$ cat src/rtl/mini_aes_engine_if.sv
// rtl/mini_aes_engine_if.sv - host-side command/result bundle for the Mini-AES engine
interface mini_aes_engine_if;
  logic        bgn;
  logic [1:0]  mode;
  logic [15:0] key_in;
  logic [15:0] data_in;
  logic [15:0] data_out;
  logic [15:0] key_out;
  logic        busy;
  logic        done;
  logic [2:0]  round;

  modport master (
    output bgn, mode, key_in, data_in,
    input  data_out, key_out, busy, done, round
  );

  modport slave (
    input  bgn, mode, key_in, data_in,
    output data_out, key_out, busy, done, round
  );
endinterface

$ cat src/rtl/mini_aes_engine.sv
// rtl/mini_aes_engine.sv - 16-bit Mini-AES encrypt/decrypt coprocessor, one round per clock
// Optional CRYPTO_TRACE_EN: prints each completed result (simulation only, no logic change).
module mini_aes_engine #(
  parameter int ROUNDS = 2
) (
  input  logic              clk,
  input  logic              rst,
  mini_aes_engine_if.slave  host_io
);
  typedef enum logic [2:0] {IDLE, ENC_RND, EXPAND, DEC_RND, DONE} state_t;

  localparam logic [2:0] LAST_RND = 3'(ROUNDS);
  localparam logic [1:0] MODE_ENC = 2'b01;
  localparam logic [1:0] MODE_DEC = 2'b10;

  function automatic logic [3:0] sbox(input logic [3:0] x);
    case (x)
      4'h0: sbox = 4'hE;  4'h1: sbox = 4'h4;  4'h2: sbox = 4'hD;  4'h3: sbox = 4'h1;
      4'h4: sbox = 4'h2;  4'h5: sbox = 4'hF;  4'h6: sbox = 4'hB;  4'h7: sbox = 4'h8;
      4'h8: sbox = 4'h3;  4'h9: sbox = 4'hA;  4'hA: sbox = 4'h6;  4'hB: sbox = 4'hC;
      4'hC: sbox = 4'h5;  4'hD: sbox = 4'h9;  4'hE: sbox = 4'h0;  default: sbox = 4'h7;
    endcase
  endfunction

  function automatic logic [3:0] inv_sbox(input logic [3:0] x);
    case (x)
      4'h0: inv_sbox = 4'hE;  4'h1: inv_sbox = 4'h3;  4'h2: inv_sbox = 4'h4;  4'h3: inv_sbox = 4'h8;
      4'h4: inv_sbox = 4'h1;  4'h5: inv_sbox = 4'hC;  4'h6: inv_sbox = 4'hA;  4'h7: inv_sbox = 4'hF;
      4'h8: inv_sbox = 4'h7;  4'h9: inv_sbox = 4'hD;  4'hA: inv_sbox = 4'h9;  4'hB: inv_sbox = 4'h6;
      4'hC: inv_sbox = 4'hB;  4'hD: inv_sbox = 4'h2;  4'hE: inv_sbox = 4'h0;  default: inv_sbox = 4'h5;
    endcase
  endfunction

  function automatic logic [3:0] rcon(input logic [2:0] r);
    case (r)
      3'd1: rcon = 4'h1;  3'd2: rcon = 4'h2;  3'd3: rcon = 4'h4;  3'd4: rcon = 4'h8;
      3'd5: rcon = 4'h3;  3'd6: rcon = 4'h6;  3'd7: rcon = 4'hC;  default: rcon = 4'h0;
    endcase
  endfunction

  // Multiply by x in GF(2^4) modulo x^4+x+1.
  function automatic logic [3:0] gmul2(input logic [3:0] x);
    return {x[2:0], 1'b0} ^ (x[3] ? 4'h3 : 4'h0);
  endfunction

  function automatic logic [3:0] gmul3(input logic [3:0] x);
    return gmul2(x) ^ x;
  endfunction

  function automatic logic [15:0] sub_word(input logic [15:0] d);
    return {sbox(d[15:12]), sbox(d[11:8]), sbox(d[7:4]), sbox(d[3:0])};
  endfunction

  function automatic logic [15:0] inv_sub_word(input logic [15:0] d);
    return {inv_sbox(d[15:12]), inv_sbox(d[11:8]), inv_sbox(d[7:4]), inv_sbox(d[3:0])};
  endfunction

  function automatic logic [15:0] shift_row(input logic [15:0] d);
    return {d[15:12], d[3:0], d[7:4], d[11:8]};
  endfunction

  function automatic logic [15:0] mix_col(input logic [15:0] d);
    return {gmul3(d[15:12]) ^ gmul2(d[11:8]), gmul2(d[15:12]) ^ gmul3(d[11:8]),
            gmul3(d[7:4])   ^ gmul2(d[3:0]),  gmul2(d[7:4])   ^ gmul3(d[3:0])};
  endfunction

  function automatic logic [15:0] key_fwd(input logic [15:0] k, input logic [2:0] r);
    logic [3:0] w4, w5, w6, w7;
    w4 = k[15:12] ^ sbox(k[3:0]) ^ rcon(r);
    w5 = k[11:8] ^ w4;
    w6 = k[7:4] ^ w5;
    w7 = k[3:0] ^ w6;
    return {w4, w5, w6, w7};
  endfunction

  // Recovers K_{r-1} from K_r; w3 must be rebuilt first since w0 depends on Sub(w3).
  function automatic logic [15:0] key_bwd(input logic [15:0] k, input logic [2:0] r);
    logic [3:0] w0, w1, w2, w3;
    w3 = k[3:0] ^ k[7:4];
    w2 = k[7:4] ^ k[11:8];
    w1 = k[11:8] ^ k[15:12];
    w0 = k[15:12] ^ sbox(w3) ^ rcon(r);
    return {w0, w1, w2, w3};
  endfunction

  state_t      state_q, state_d;
  logic [15:0] s_q, s_d, k_q, k_d;
  logic [15:0] data_out_q, data_out_d, key_out_q, key_out_d;
  logic [2:0]  round_q, round_d, rnd_up;
  logic        done_q, done_d;
  logic [15:0] k_fwd, k_bwd, enc_s, dec_s;

  always_comb begin
    rnd_up = round_q + 3'd1;
    k_fwd  = key_fwd(k_q, rnd_up);
    k_bwd  = key_bwd(k_q, round_q);
    enc_s  = shift_row(sub_word(s_q));
    if (rnd_up != LAST_RND) enc_s = mix_col(enc_s);
    enc_s  = enc_s ^ k_fwd;
    dec_s  = (round_q == LAST_RND) ? s_q : mix_col(s_q);
    dec_s  = inv_sub_word(shift_row(dec_s)) ^ k_bwd;
  end

  always_comb begin
    state_d    = state_q;
    s_d        = s_q;
    k_d        = k_q;
    round_d    = round_q;
    data_out_d = data_out_q;
    key_out_d  = key_out_q;
    done_d     = 1'b0;
    case (state_q)
      IDLE: begin
        if (host_io.bgn && (host_io.mode == MODE_ENC || host_io.mode == MODE_DEC)) begin
          k_d     = host_io.key_in;
          round_d = 3'd0;
          if (host_io.mode == MODE_ENC) begin
            s_d     = host_io.data_in ^ host_io.key_in;
            state_d = ENC_RND;
          end else begin
            s_d     = host_io.data_in;
            state_d = EXPAND;
          end
        end
      end
      ENC_RND: begin
        round_d = rnd_up;
        k_d     = k_fwd;
        s_d     = enc_s;
        if (rnd_up == LAST_RND) state_d = DONE;
      end
      EXPAND: begin
        round_d = rnd_up;
        k_d     = k_fwd;
        if (rnd_up == LAST_RND) begin
          s_d     = s_q ^ k_fwd;
          state_d = DEC_RND;
        end
      end
      DEC_RND: begin
        round_d = round_q - 3'd1;
        k_d     = k_bwd;
        s_d     = dec_s;
        if (round_q == 3'd1) state_d = DONE;
      end
      DONE: begin
        data_out_d = s_q;
        key_out_d  = k_q;
        done_d     = 1'b1;
        state_d    = IDLE;
      end
      default: state_d = IDLE;
    endcase
  end

  always_ff @(posedge clk or posedge rst) begin
    if (rst) begin
      state_q    <= IDLE;
      s_q        <= '0;
      k_q        <= '0;
      round_q    <= '0;
      data_out_q <= '0;
      key_out_q  <= '0;
      done_q     <= 1'b0;
    end else begin
      state_q    <= state_d;
      s_q        <= s_d;
      k_q        <= k_d;
      round_q    <= round_d;
      data_out_q <= data_out_d;
      key_out_q  <= key_out_d;
      done_q     <= done_d;
    end
  end

  assign host_io.data_out = data_out_q;
  assign host_io.key_out  = key_out_q;
  assign host_io.done     = done_q;
  assign host_io.busy     = (state_q != IDLE);
  assign host_io.round    = round_q;

`ifdef CRYPTO_TRACE_EN
  logic [1:0] trace_mode_q;

  always_ff @(posedge clk or posedge rst) begin
    if (rst) trace_mode_q <= '0;
    else if (state_q == IDLE && host_io.bgn) trace_mode_q <= host_io.mode;
  end

  always_ff @(posedge clk) begin
    if (!rst && state_q == DONE)
      $display("%0t mini_aes mode=%b data_out=%h key_out=%h", $time, trace_mode_q, s_q, k_q);
  end
`else
  // Untraced build: results are visible only on the output ports.
`endif
endmodule

$ cat src/flat_wrapper.sv
// flat-port wrapper written by rule: the top's interface ports become plain ports
module mini_aes_engine_flat 
#(
  parameter int ROUNDS = 2
)
  (clk, rst, host_io_bgn, host_io_mode, host_io_key_in, host_io_data_in, host_io_data_out, host_io_key_out, host_io_busy, host_io_done, host_io_round);
  mini_aes_engine_if host_io_i ();
  input  logic clk;
  input  logic rst;
  input wire logic [$bits(host_io_i.bgn)-1:0] host_io_bgn;
  input wire logic [$bits(host_io_i.mode)-1:0] host_io_mode;
  input wire logic [$bits(host_io_i.key_in)-1:0] host_io_key_in;
  input wire logic [$bits(host_io_i.data_in)-1:0] host_io_data_in;
  output wire logic [$bits(host_io_i.data_out)-1:0] host_io_data_out;
  output wire logic [$bits(host_io_i.key_out)-1:0] host_io_key_out;
  output wire logic [$bits(host_io_i.busy)-1:0] host_io_busy;
  output wire logic [$bits(host_io_i.done)-1:0] host_io_done;
  output wire logic [$bits(host_io_i.round)-1:0] host_io_round;
  assign host_io_i.bgn = host_io_bgn;
  assign host_io_i.mode = host_io_mode;
  assign host_io_i.key_in = host_io_key_in;
  assign host_io_i.data_in = host_io_data_in;
  assign host_io_data_out = host_io_i.data_out;
  assign host_io_key_out = host_io_i.key_out;
  assign host_io_busy = host_io_i.busy;
  assign host_io_done = host_io_i.done;
  assign host_io_round = host_io_i.round;
  mini_aes_engine #(.ROUNDS(ROUNDS)) u_core (.clk(clk), .rst(rst), .host_io(host_io_i));
endmodule
$ cat config.mk
export PLATFORM = ihp-sg13g2
export DESIGN_NAME = mini_aes_engine_flat
export DESIGN_NICKNAME = d
export VERILOG_FILES = /design/src/rtl/mini_aes_engine_if.sv /design/src/rtl/mini_aes_engine.sv /design/src/flat_wrapper.sv
export SDC_FILE = /design/constraint.sdc
export NUM_CORES = 1
export LEC_CHECK = 0
export ABC_AREA = 1
export BUFFER_PORTS_ARGS = -buffer_cell sg13g2_buf_2
export CAP_MARGIN = 20
export CORE_MARGIN = 20
export CORE_UTILIZATION = 60
export CTS_BUF_LIST = sg13g2_buf_16
export DETAILED_ROUTE_END_ITERATION = 10
export GPL_TIMING_DRIVEN = 1
export PLACE_DENSITY = 0.91
export SLEW_MARGIN = 25
export SYNTH_ARGS = -nofsm -noshare
export SYNTH_HDL_FRONTEND = slang
export SYNTH_SLANG_ARGS = --single-unit
$ cat constraint.sdc
create_clock -name clk -period 3.7 [get_ports clk]
set_clock_uncertainty 0.2 [all_clocks]
set_input_delay 0.185 -clock clk [delete_from_list [all_inputs] [get_ports clk]]
set_output_delay 0.185 -clock clk [all_outputs]
set_load 0.005 [all_outputs]
== Yosys cells after proc, flatten, opt, wreduce, memory -nomap -nowiden ==
Memory sizes are Yosys's and may differ from the RTL's.
Cells that the tools add are included.

* Register bits after elaboration: 71
* Memory bits (read-only): 640
* Input bits: 37
* Output and inout bits: 37
* Word-level logic and storage cells: 119
* Memories kept: 10

{| class="wikitable"
|+ Memories
! name !! depth !! bits a word !! rd ports !! clocked after Yosys merged registers in !! wr ports !! line !! source
|-
| (name not given) || 16 || 4 || 1 || 0 || 0 || mini_aes_engine.sv:17 || <nowiki>case (x)</nowiki>
|-
| (name not given) || 16 || 4 || 1 || 0 || 0 || mini_aes_engine.sv:17 ||
|-
| (name not given) || 16 || 4 || 1 || 0 || 0 || mini_aes_engine.sv:17 ||
|-
| (name not given) || 16 || 4 || 1 || 0 || 0 || mini_aes_engine.sv:17 ||
|-
| (name not given) || 16 || 4 || 1 || 0 || 0 || mini_aes_engine.sv:17 ||
|-
| (name not given) || 16 || 4 || 1 || 0 || 0 || mini_aes_engine.sv:17 ||
|-
| +4 memories || - || - || - || - || - || - ||
|}

* $add $sub $neg: 2
* Eq/ne operators: 25
* Mux-type cells: 27
* Bitwise operators: 38
* Reduce and logical (&&, ||, !) cells: 10

{| class="wikitable"
|+ Operator list
! cell !! number
|-
| 4-bit XOR || 32
|-
| 16-bit two-way mux || 6
|-
| 16-bit one-hot mux with 4 select lines || 1
|-
| 16-bit XOR || 4
|-
| 4-bit one-hot mux with 7 select lines || 2
|-
| 16-bit one-hot mux with 3 select lines || 1
|-
| 3-bit equality test (second input constant) || 9
|-
| 3-bit by 2-bit equality test with 1-bit output (second input constant) || 6
|-
| 2-bit two-way mux || 9
|-
| 3-bit two-way mux || 5
|-
| 3-bit one-hot mux with 4 select lines || 1
|-
| 3-bit by 1-bit equality test with 1-bit output (second input constant) || 3
|-
| 3-bit one-hot mux with 3 select lines || 1
|-
| 2-bit by 1-bit != test with 1-bit output (second input constant) || 4
|-
| 4-bit by 2-bit XOR with 4-bit output || 2
|-
| 3-bit nonzero test || 2
|-
| 4-bit AND reduction || 1
|-
| 4-bit nonzero test || 1
|-
| 3-bit by 1-bit adder with 3-bit output (second input constant) || 1
|-
| 3-bit logical NOT || 1
|-
| 3-bit by 2-bit != test with 1-bit output (second input constant) || 1
|-
| 3-bit AND reduction || 1
|-
| 3-bit by 1-bit subtractor with 3-bit output (second input constant) || 1
|-
| 2-bit by 1-bit equality test with 1-bit output (second input constant) || 1
|-
| other kinds (6) || 6
|}

== Longest topological paths before layout ==
Gate-level depths: netlist (run 1).

* Depth in word-level cells: 10
* Gate-level depth with buffers: 20
* Depth with buffers taken out: 19

== Worst setup path before layout (run 1) ==
No wires, ideal clock.

* Path type: reg2reg
* Start point: register u_core.round_q[0] (netlist: u_core.host_io.round[0])
* End point: register u_core.s_q[2]
* Setup time: 119 ps
* Arrival time: 1,356 ps
* Data required time: 3,381 ps
* Setup slack: 2,025 ps
* Cell stages (with the launch flop): 15
* Path buffers: 1
* Cell sequence: dfrbpq_1 buf_16 inv_8 nand2_2 nand2_2 a21oi_2 xnor2_1 xnor2_1 xnor2_1 xnor2_1 nor2_2 nand2_2 nand2_2 nor2_2 nor2_1

* Longest elaborated chain between the ends: 10
* Elaborated cells between the ends (all ways): 25

{| class="wikitable"
|+ RTL lines
! element !! line !! source
|-
| start: declaration || mini_aes_engine.sv:89 || <nowiki>logic [2:0] round_q, round_d, rnd_up;</nowiki>
|-
| start signal: assignment || mini_aes_engine.sv:169 || <nowiki>round_q <= round_d;</nowiki>
|-
| 3-bit by 1-bit adder with 3-bit output || mini_aes_engine.sv:94 || <nowiki>rnd_up = round_q + 3'd1;</nowiki>
|-
| 3-bit equality test, or another cell as far along || mini_aes_engine.sv:35 || <nowiki>case (r)</nowiki>
|-
| 4-bit one-hot mux with 7 select lines || mini_aes_engine.sv:35 ||
|-
| 4-bit XOR || mini_aes_engine.sv:69 || <nowiki>w4 = k[15:12] ^ sbox(k[3:0]) ^ rcon(r);</nowiki>
|-
| 4-bit XOR || mini_aes_engine.sv:70 || <nowiki>w5 = k[11:8] ^ w4;</nowiki>
|-
| 4-bit XOR || mini_aes_engine.sv:71 || <nowiki>w6 = k[7:4] ^ w5;</nowiki>
|-
| 4-bit XOR || mini_aes_engine.sv:72 || <nowiki>w7 = k[3:0] ^ w6;</nowiki>
|-
| 16-bit XOR || mini_aes_engine.sv:136 || <nowiki>s_d = s_q ^ k_fwd;</nowiki>
|-
| 16-bit two-way mux || mini_aes_engine.sv:135 || <nowiki>if (rnd_up == LAST_RND) begin</nowiki>
|-
| 16-bit one-hot mux with 4 select lines || mini_aes_engine.sv:112 || <nowiki>case (state_q)</nowiki>
|-
| end signal: assignment || mini_aes_engine.sv:159 || <nowiki>s_q <= '0;</nowiki>
|-
| end signal: assignment || mini_aes_engine.sv:167 || <nowiki>s_q <= s_d;</nowiki>
|-
| end: declaration || mini_aes_engine.sv:87 || <nowiki>logic [15:0] s_q, s_d, k_q, k_d;</nowiki>
|}

Parallel ways exist; a longest one is shown, timed or not. The select of a mux whose other input is x is not followed.
A chain may end at the register's enable or synchronous reset.

== Final worst setup path (run 1) ==
* Start point: register u_core.round_q[0] (netlist: u_core.host_io.round[0])
* End point: register u_core.s_q[5]

* Longest elaborated chain between the ends: 9
* Elaborated cells between the ends (all ways): 24

{| class="wikitable"
|+ RTL lines
! element !! line
|-
| 3-bit by 1-bit adder with 3-bit output || mini_aes_engine.sv:94
|-
| 3-bit equality test, or another cell as far along || mini_aes_engine.sv:35
|-
| 4-bit one-hot mux with 7 select lines || mini_aes_engine.sv:35
|-
| 4-bit XOR || mini_aes_engine.sv:69
|-
| 4-bit XOR || mini_aes_engine.sv:70
|-
| 4-bit XOR || mini_aes_engine.sv:71
|-
| 16-bit XOR || mini_aes_engine.sv:136
|-
| 16-bit two-way mux || mini_aes_engine.sv:135
|-
| 16-bit one-hot mux with 4 select lines || mini_aes_engine.sv:112
|}

Parallel ways exist; a longest one is shown, timed or not. The select of a mux whose other input is x is not followed.

==> impl_metrics.yaml, run 1 <==
synthesis:
  syn_area_per_cell_um2: 11.62
  synth_seq_cells: 71
  synth_top_area_share_pct: 28.71
  ys_warn_count: 1
  syn-cell-area_um2: 12120
  seq_area_frac_synth_pct: 28.71
  syn-num-nets: 1080
  syn-instance-count: 1043
  netlist_top_cells_area: "dfrbpq_1 (29%), nand2_1 (17%), xnor2_1 (9.3%)"
  ys_types: 28
  synth_top_area_cell: "dfrbpq_1"
worst_setup_path:
  cp-end-kind: "register"
  worstSetupStartpoint: "u_core.host_io.round[0]"
  required_ns: 3.59
  critPathKind: "reg -> reg"
  worstPathMaxFanout: 8
  reg2regPathDepth: 16
  critPathArrivalTime_ns: 2.15
  regToRegStartpoint: "u_core.host_io.round[0]"
  cp-start-kind: "register"
finish:
  diodes: 0
  final_layout_size_suffix_gt1_share_pct: 10.50
  area_delta_synth_final_pct: 11.52
  nets: 1182
  nFillCells: 952
min_path:
  worstHoldPathType: "in -> reg"
  min_from: "host_io_mode[0]"
  worstHoldPathCells: 4
timing:
  slew-limit-headroom_pct: 84.57
  tns_ns: 0
  worst_slew_pin_slew_ns: 0.3868
  hold_violations: 0
  finalCriticalPeriod_ns: 2.257
  slew_viol_final: 0
  clock.fmax_ghz: 0.4431
  rsz0062_at_grt: "no"
  min_period_over_period_pct: 61.00
  drv_fanout: 1
  setup_viol: 0
clocking:
  clockBufferDepth: 2
  clk_pin_slew_ns: 0.02
  cts_buffers: 17
  postCtsHoldBufs: 0
  cts_setup_buffers: 0
  clk_latency_ns: 0.21
  htreeDepth: 4
  cts.repair.resized: 0
  cts_tree: "done"
  cts_sinks: 71
  clockRootBuffer: "buf_16"
drt:
  firstDrtPassIters: 5
  drc: 0
  ant_nets: 0
  drt_iter0_markers: 519
  wirelength_um: 29680
  wire_per_inst_um: 25.77
  dr_total_vias: 7554
  via_per_inst: 6.557
grt:
  antenna_found_initial: 0
  grt_max_degree: 17
  grt_pass1_wl_um: 45270
  grt_pass1_vias: 6831
  gr-usage-all-layers_pct: 11.75
  grt-ovfl-total: 0
die:
  dieWidth_um: 182.1
  ios: 74
  dieArea_um2: 33160
  num_rows: 36
  initial_utilization_pct: 62.88
  dieHeight_um: 182.1
  core_area_um2: 19270
  taps: 0
placement:
  post-dp-hpwl_um: 23110
  io_buffers: 73
  gp_congestion: 0.5283
status:
  violations: "max-fanout violations"
  status: "finished, violations left"
run:
  max_cap_violations: 0
-- synthesized netlist by cell type, drive strengths merged --
| cell type | n |
|---|---|
| a21o | 3 |
| buf | 53 |
| nor2b | 16 |
| xor2 | 22 |
| nor3 | 6 |
| a22oi | 23 |
| xnor2 | 78 |
| nor2 | 83 |
| a21oi | 91 |
| inv | 95 |
| nand4 | 1 |
| and2 | 2 |
| o21ai | 77 |
| nand2b | 15 |
| nand3 | 102 |
| nand3b | 4 |
| a221oi | 9 |
| dfrbpq | 71 |
| nand2 | 292 |
-- cell type report --
type | instances | area (µm²) | share of cell area (%)
clock inverters | 9 | 48.99 | 0.3626
inverters | 95 | 566.1 | 4.190
clock buffers | 17 | 771.1 | 5.707
repair buffers | 136 | 1119 | 8.285
flip-flops and latches | 71 | 3478 | 25.74
multi-input cells | 824 | 7528 | 55.71
-- critical path: stages, from the launching register on --
cell and delay [ns]:
dfrbpq_1 0.31, inv_8 0.05, nor2_1 0.11, inv_1 0.06, nor2_2 0.16, inv_1 0.16, buf_1 0.16, buf_1 0.15
buf_1 0.16, nand3_1 0.09, nand2_1 0.06, nand2_1 0.05, nand2_1 0.11, nand3_1 0.07, nand2_1 0.06, nor3_1 0.12
nor2_1 0.06
-- layer usage --
metal / up-vias / part of all wire [%] / routed length [µm] / GRT usage [%]
Metal3: 449 / 43 / 12880 / 18.06
Metal2: 3447 / 47 / 13870 / 29.58
Metal1: 3651 / - / - / -
Metal4: 7 / 9.7 / 2892 / 0.7814
Metal5: - / 0.12 / 35 / 0
-- layout by cell type, fill, tap and decap left out, types with 9 or more instances in the layout --
cell type,count
a21oi_1,88
a221oi_1,9
a22oi_1,23
buf_1,63
buf_16,17
buf_2,73
dfrbpq_1,71
inv_1,91
nand2_1,282
nand2_2,10
nand2b_1,15
nand3_1,102
nor2_1,78
nor2b_1,16
o21ai_1,77
xnor2_1,78
xor2_1,22
-- state kept, by name (all words and copies together), names as in the netlist --
register                 cells
u_core.host_io.round         3
u_core.s_q                  16
u_core.host_io.data_out     16
u_core.host_io.done          1
u_core.state_q               3
u_core.k_q                  16
u_core.host_io.key_out      16
-- logic make-up after synthesis --
logic type / synth area share [%]
AOI/OAI and AO/OA: 16.17
DFF: 28.71
buffers and inverters: 9.165
xor gates and xnor gates: 11.98
and+or+nand+nor: 33.98
-- path summary, 6_finish.rpt --
path                       slack (ns)                           to
max                              1.44                u_core.s_q[5]
min                              0.04            u_core.state_q[1]
max reg2reg                      1.44                u_core.s_q[5]
min reg2reg                      0.08    u_core.host_io.key_out[9]
max in group asynchronous        2.12  u_core.host_io.data_out[13]
min in group asynchronous        0.10   u_core.host_io.key_out[11]
-- through the flow --
| stage | cells | area (µm²) | worst slack [ns] | hold WS, ns | utilization (%) |
|---|---|---|---|---|---|
| after floorplan | 1043 | 12120 | 1.869 | 0.07586 | - |
| after global placement | 1126 | 12690 | 1.586 | 0.07641 | 65.87 |
| after detailed placement | 1126 | 12690 | 1.495 | 0.08148 | 65.87 |
| after CTS | 1152 | 13510 | 1.481 | 0.01344 | 70.12 |
| after global routing | 1152 | 13510 | 1.275 | 0.03726 | 70.12 |
| final | 1152 | 13510 | 1.443 | 0.04495 | 70.12 |
Power of run 1 is not shown: default switching activity piles up to over one toggle a cycle in this logic, so the estimate is an artifact.
==> run 2: changes to the inputs <==
CORE_UTILIZATION = 56   (was 60)
PLACE_DENSITY = 0.9   (was 0.91)
clock period = 1.8 ns   (was 3.7 ns; I/O delays follow)
==> impl_metrics.yaml, run 2 (same netlist as run 1, synthesis figures left out) <==
status:
  status: "finished, violations left"
  violations: "max-fanout violations, negative setup slack"
die:
  dieWidth_um: 187.1
  initial_utilization_pct: 57.43
  ios: 74
  num_rows: 38
  dieArea_um2: 35000
  core_area_um2: 21100
  dieHeight_um: 187.1
  taps: 0
timing:
  fin_ws_ns: -0.2127
  setup_viol: 23
  hold_slack_ns: 0.02494
  worst_slew_pin_slew_ns: 0.2885
  hold_violations: 0
  clock.fmax_ghz: 0.4969
  tns_ns: -2.093
  finalCriticalPeriod_ns: 2.013
  drv_fanout: 1
  slew_viol_final: 0
  rsz0062_at_grt: "yes"
  slew-limit-headroom_pct: 88.49
  min_period_over_period_pct: 111.8
drt:
  ant_nets: 0
  wirelength_um: 37600
  drc: 0
  firstDrtPassIters: 5
  wire_per_inst_um: 27.93
  via_per_inst: 6.855
  drt_iter0_markers: 1173
  dr_total_vias: 9227
  dr_wl_metal4_um: 6439
  wl_metal2_um: 16360
  metal3RoutedLength_um: 14490
clocking:
  clockBufferDepth: 2
  clk_latency_ns: 0.22
  clockRootBuffer: "buf_16"
  clk_pin_slew_ns: 0.02
  cts_buffers: 17
  htreeDepth: 4
  cts_tree: "done"
  cts_sinks: 71
grt:
  grt_max_degree: 17
  grt-ovfl-total: 0
  antenna_found_initial: 0
  gr-usage-all-layers_pct: 11.93
  grt_pass1_vias: 7415
  grt_pass1_wl_um: 47650
worst_setup_path:
  cp.buffers_inverters: 2
  cpLargestDelayFamily: "XOR/XNOR gates"
  regToRegSetupSlack_ns: -0.21
  cp-end-kind: "register"
  crit_chain: "inv_4 > buf_4 > nand2_2 > xnor2_1 > xor2_1 > xnor2_1 > xnor2_1 > xor2_1 > nor2_2 > nor2_2 > nor2_2"
  cp-start-kind: "register"
  worstPathMaxFanout: 4
  critPathKind: "reg -> reg"
  critPathArrivalTime_ns: 1.91
  crit_path_top_delay_cell: "xor2_1"
  max_stage_delay_ns: 0.27
  required_ns: 1.70
min_path:
  worstHoldPathType: "in -> reg"
run:
  max_cap_violations: 0
placement:
  gp_congestion: 0.5478
  post-dp-hpwl_um: 23850
  io_buffers: 73
finish:
  mostFrequentLayoutCells: "nand2_1 (237), buf_1 (190), buf_2 (106)"
  final_layout_size_suffix_gt1_share_pct: 21.47
  nets: 1376
  diodes: 0
  area_delta_synth_final_pct: 30.19
  final_common_cell: "nand2_1"
  final_util_pct: 74.77
run 2: cell types whose count changed in the layout (fill, tap and decap cells not counted), sizes merged:
cell,change
buf,+176
dlygate4sd3,+18
run 2: worst paths after layout:
kind	startpoint	end	depth (start not counted)
worst min-delay path	host_io_data_in[6]	u_core.s_q[6]	5
worst min register to register	u_core.host_io.data_out[0]	u_core.host_io.data_out[0]	2
min in group asynchronous	rst	u_core.host_io.key_out[11]	3
worst max-delay path	u_core.host_io.round[1]	u_core.s_q[0]	11
worst max register to register	u_core.host_io.round[1]	u_core.s_q[0]	11
max in group asynchronous	rst	u_core.s_q[13]	4
run 2: final cells by class:
type	count	area, µm²
clock buffers	17	771.1
flip-flops and latches	71	3514
fillers	834	5323
inverters	95	598.8
clock inverters	9	48.99
repair buffers	330	2976
multi-input cells	824	7865
run 2: routing by layer:
metal	part of all wire, %	track usage [%]
Metal5	0.83	0
Metal4	17	1.219
Metal3	39	18.14
Metal2	44	29.80
run 2: per-stage QoR:
step / instances / area, µm² / setup slack [ns]
2_1_floorplan: 1043 / 12120 / 0.06440
3_3_place_gp: 1208 / 13360 / -0.02853
3_5_place_dp: 1208 / 13360 / -0.09447
4_1_cts: 1265 / 14620 / 0.004136
5_1_grt: 1346 / 15770 / -0.2585
6_report: 1346 / 15770 / -0.2127
run 2: worst min-delay path, stage by stage:
cell and delay [ns]:
buf_2 0.07, a21oi_1 0.05, o21ai_1 0.08, a21oi_2 0.05, a21oi_1 0.06
run 2: timing repair:
action	4_1_cts	5_1_grt
hold endpoints to repair	16	1
pin swaps	10	81
endpoints found under the setup margin	15	22
hold buffers	17	1
gates resized for setup	13	140
setup buffers	14	81
Power of run 2 is left out for the same reason.
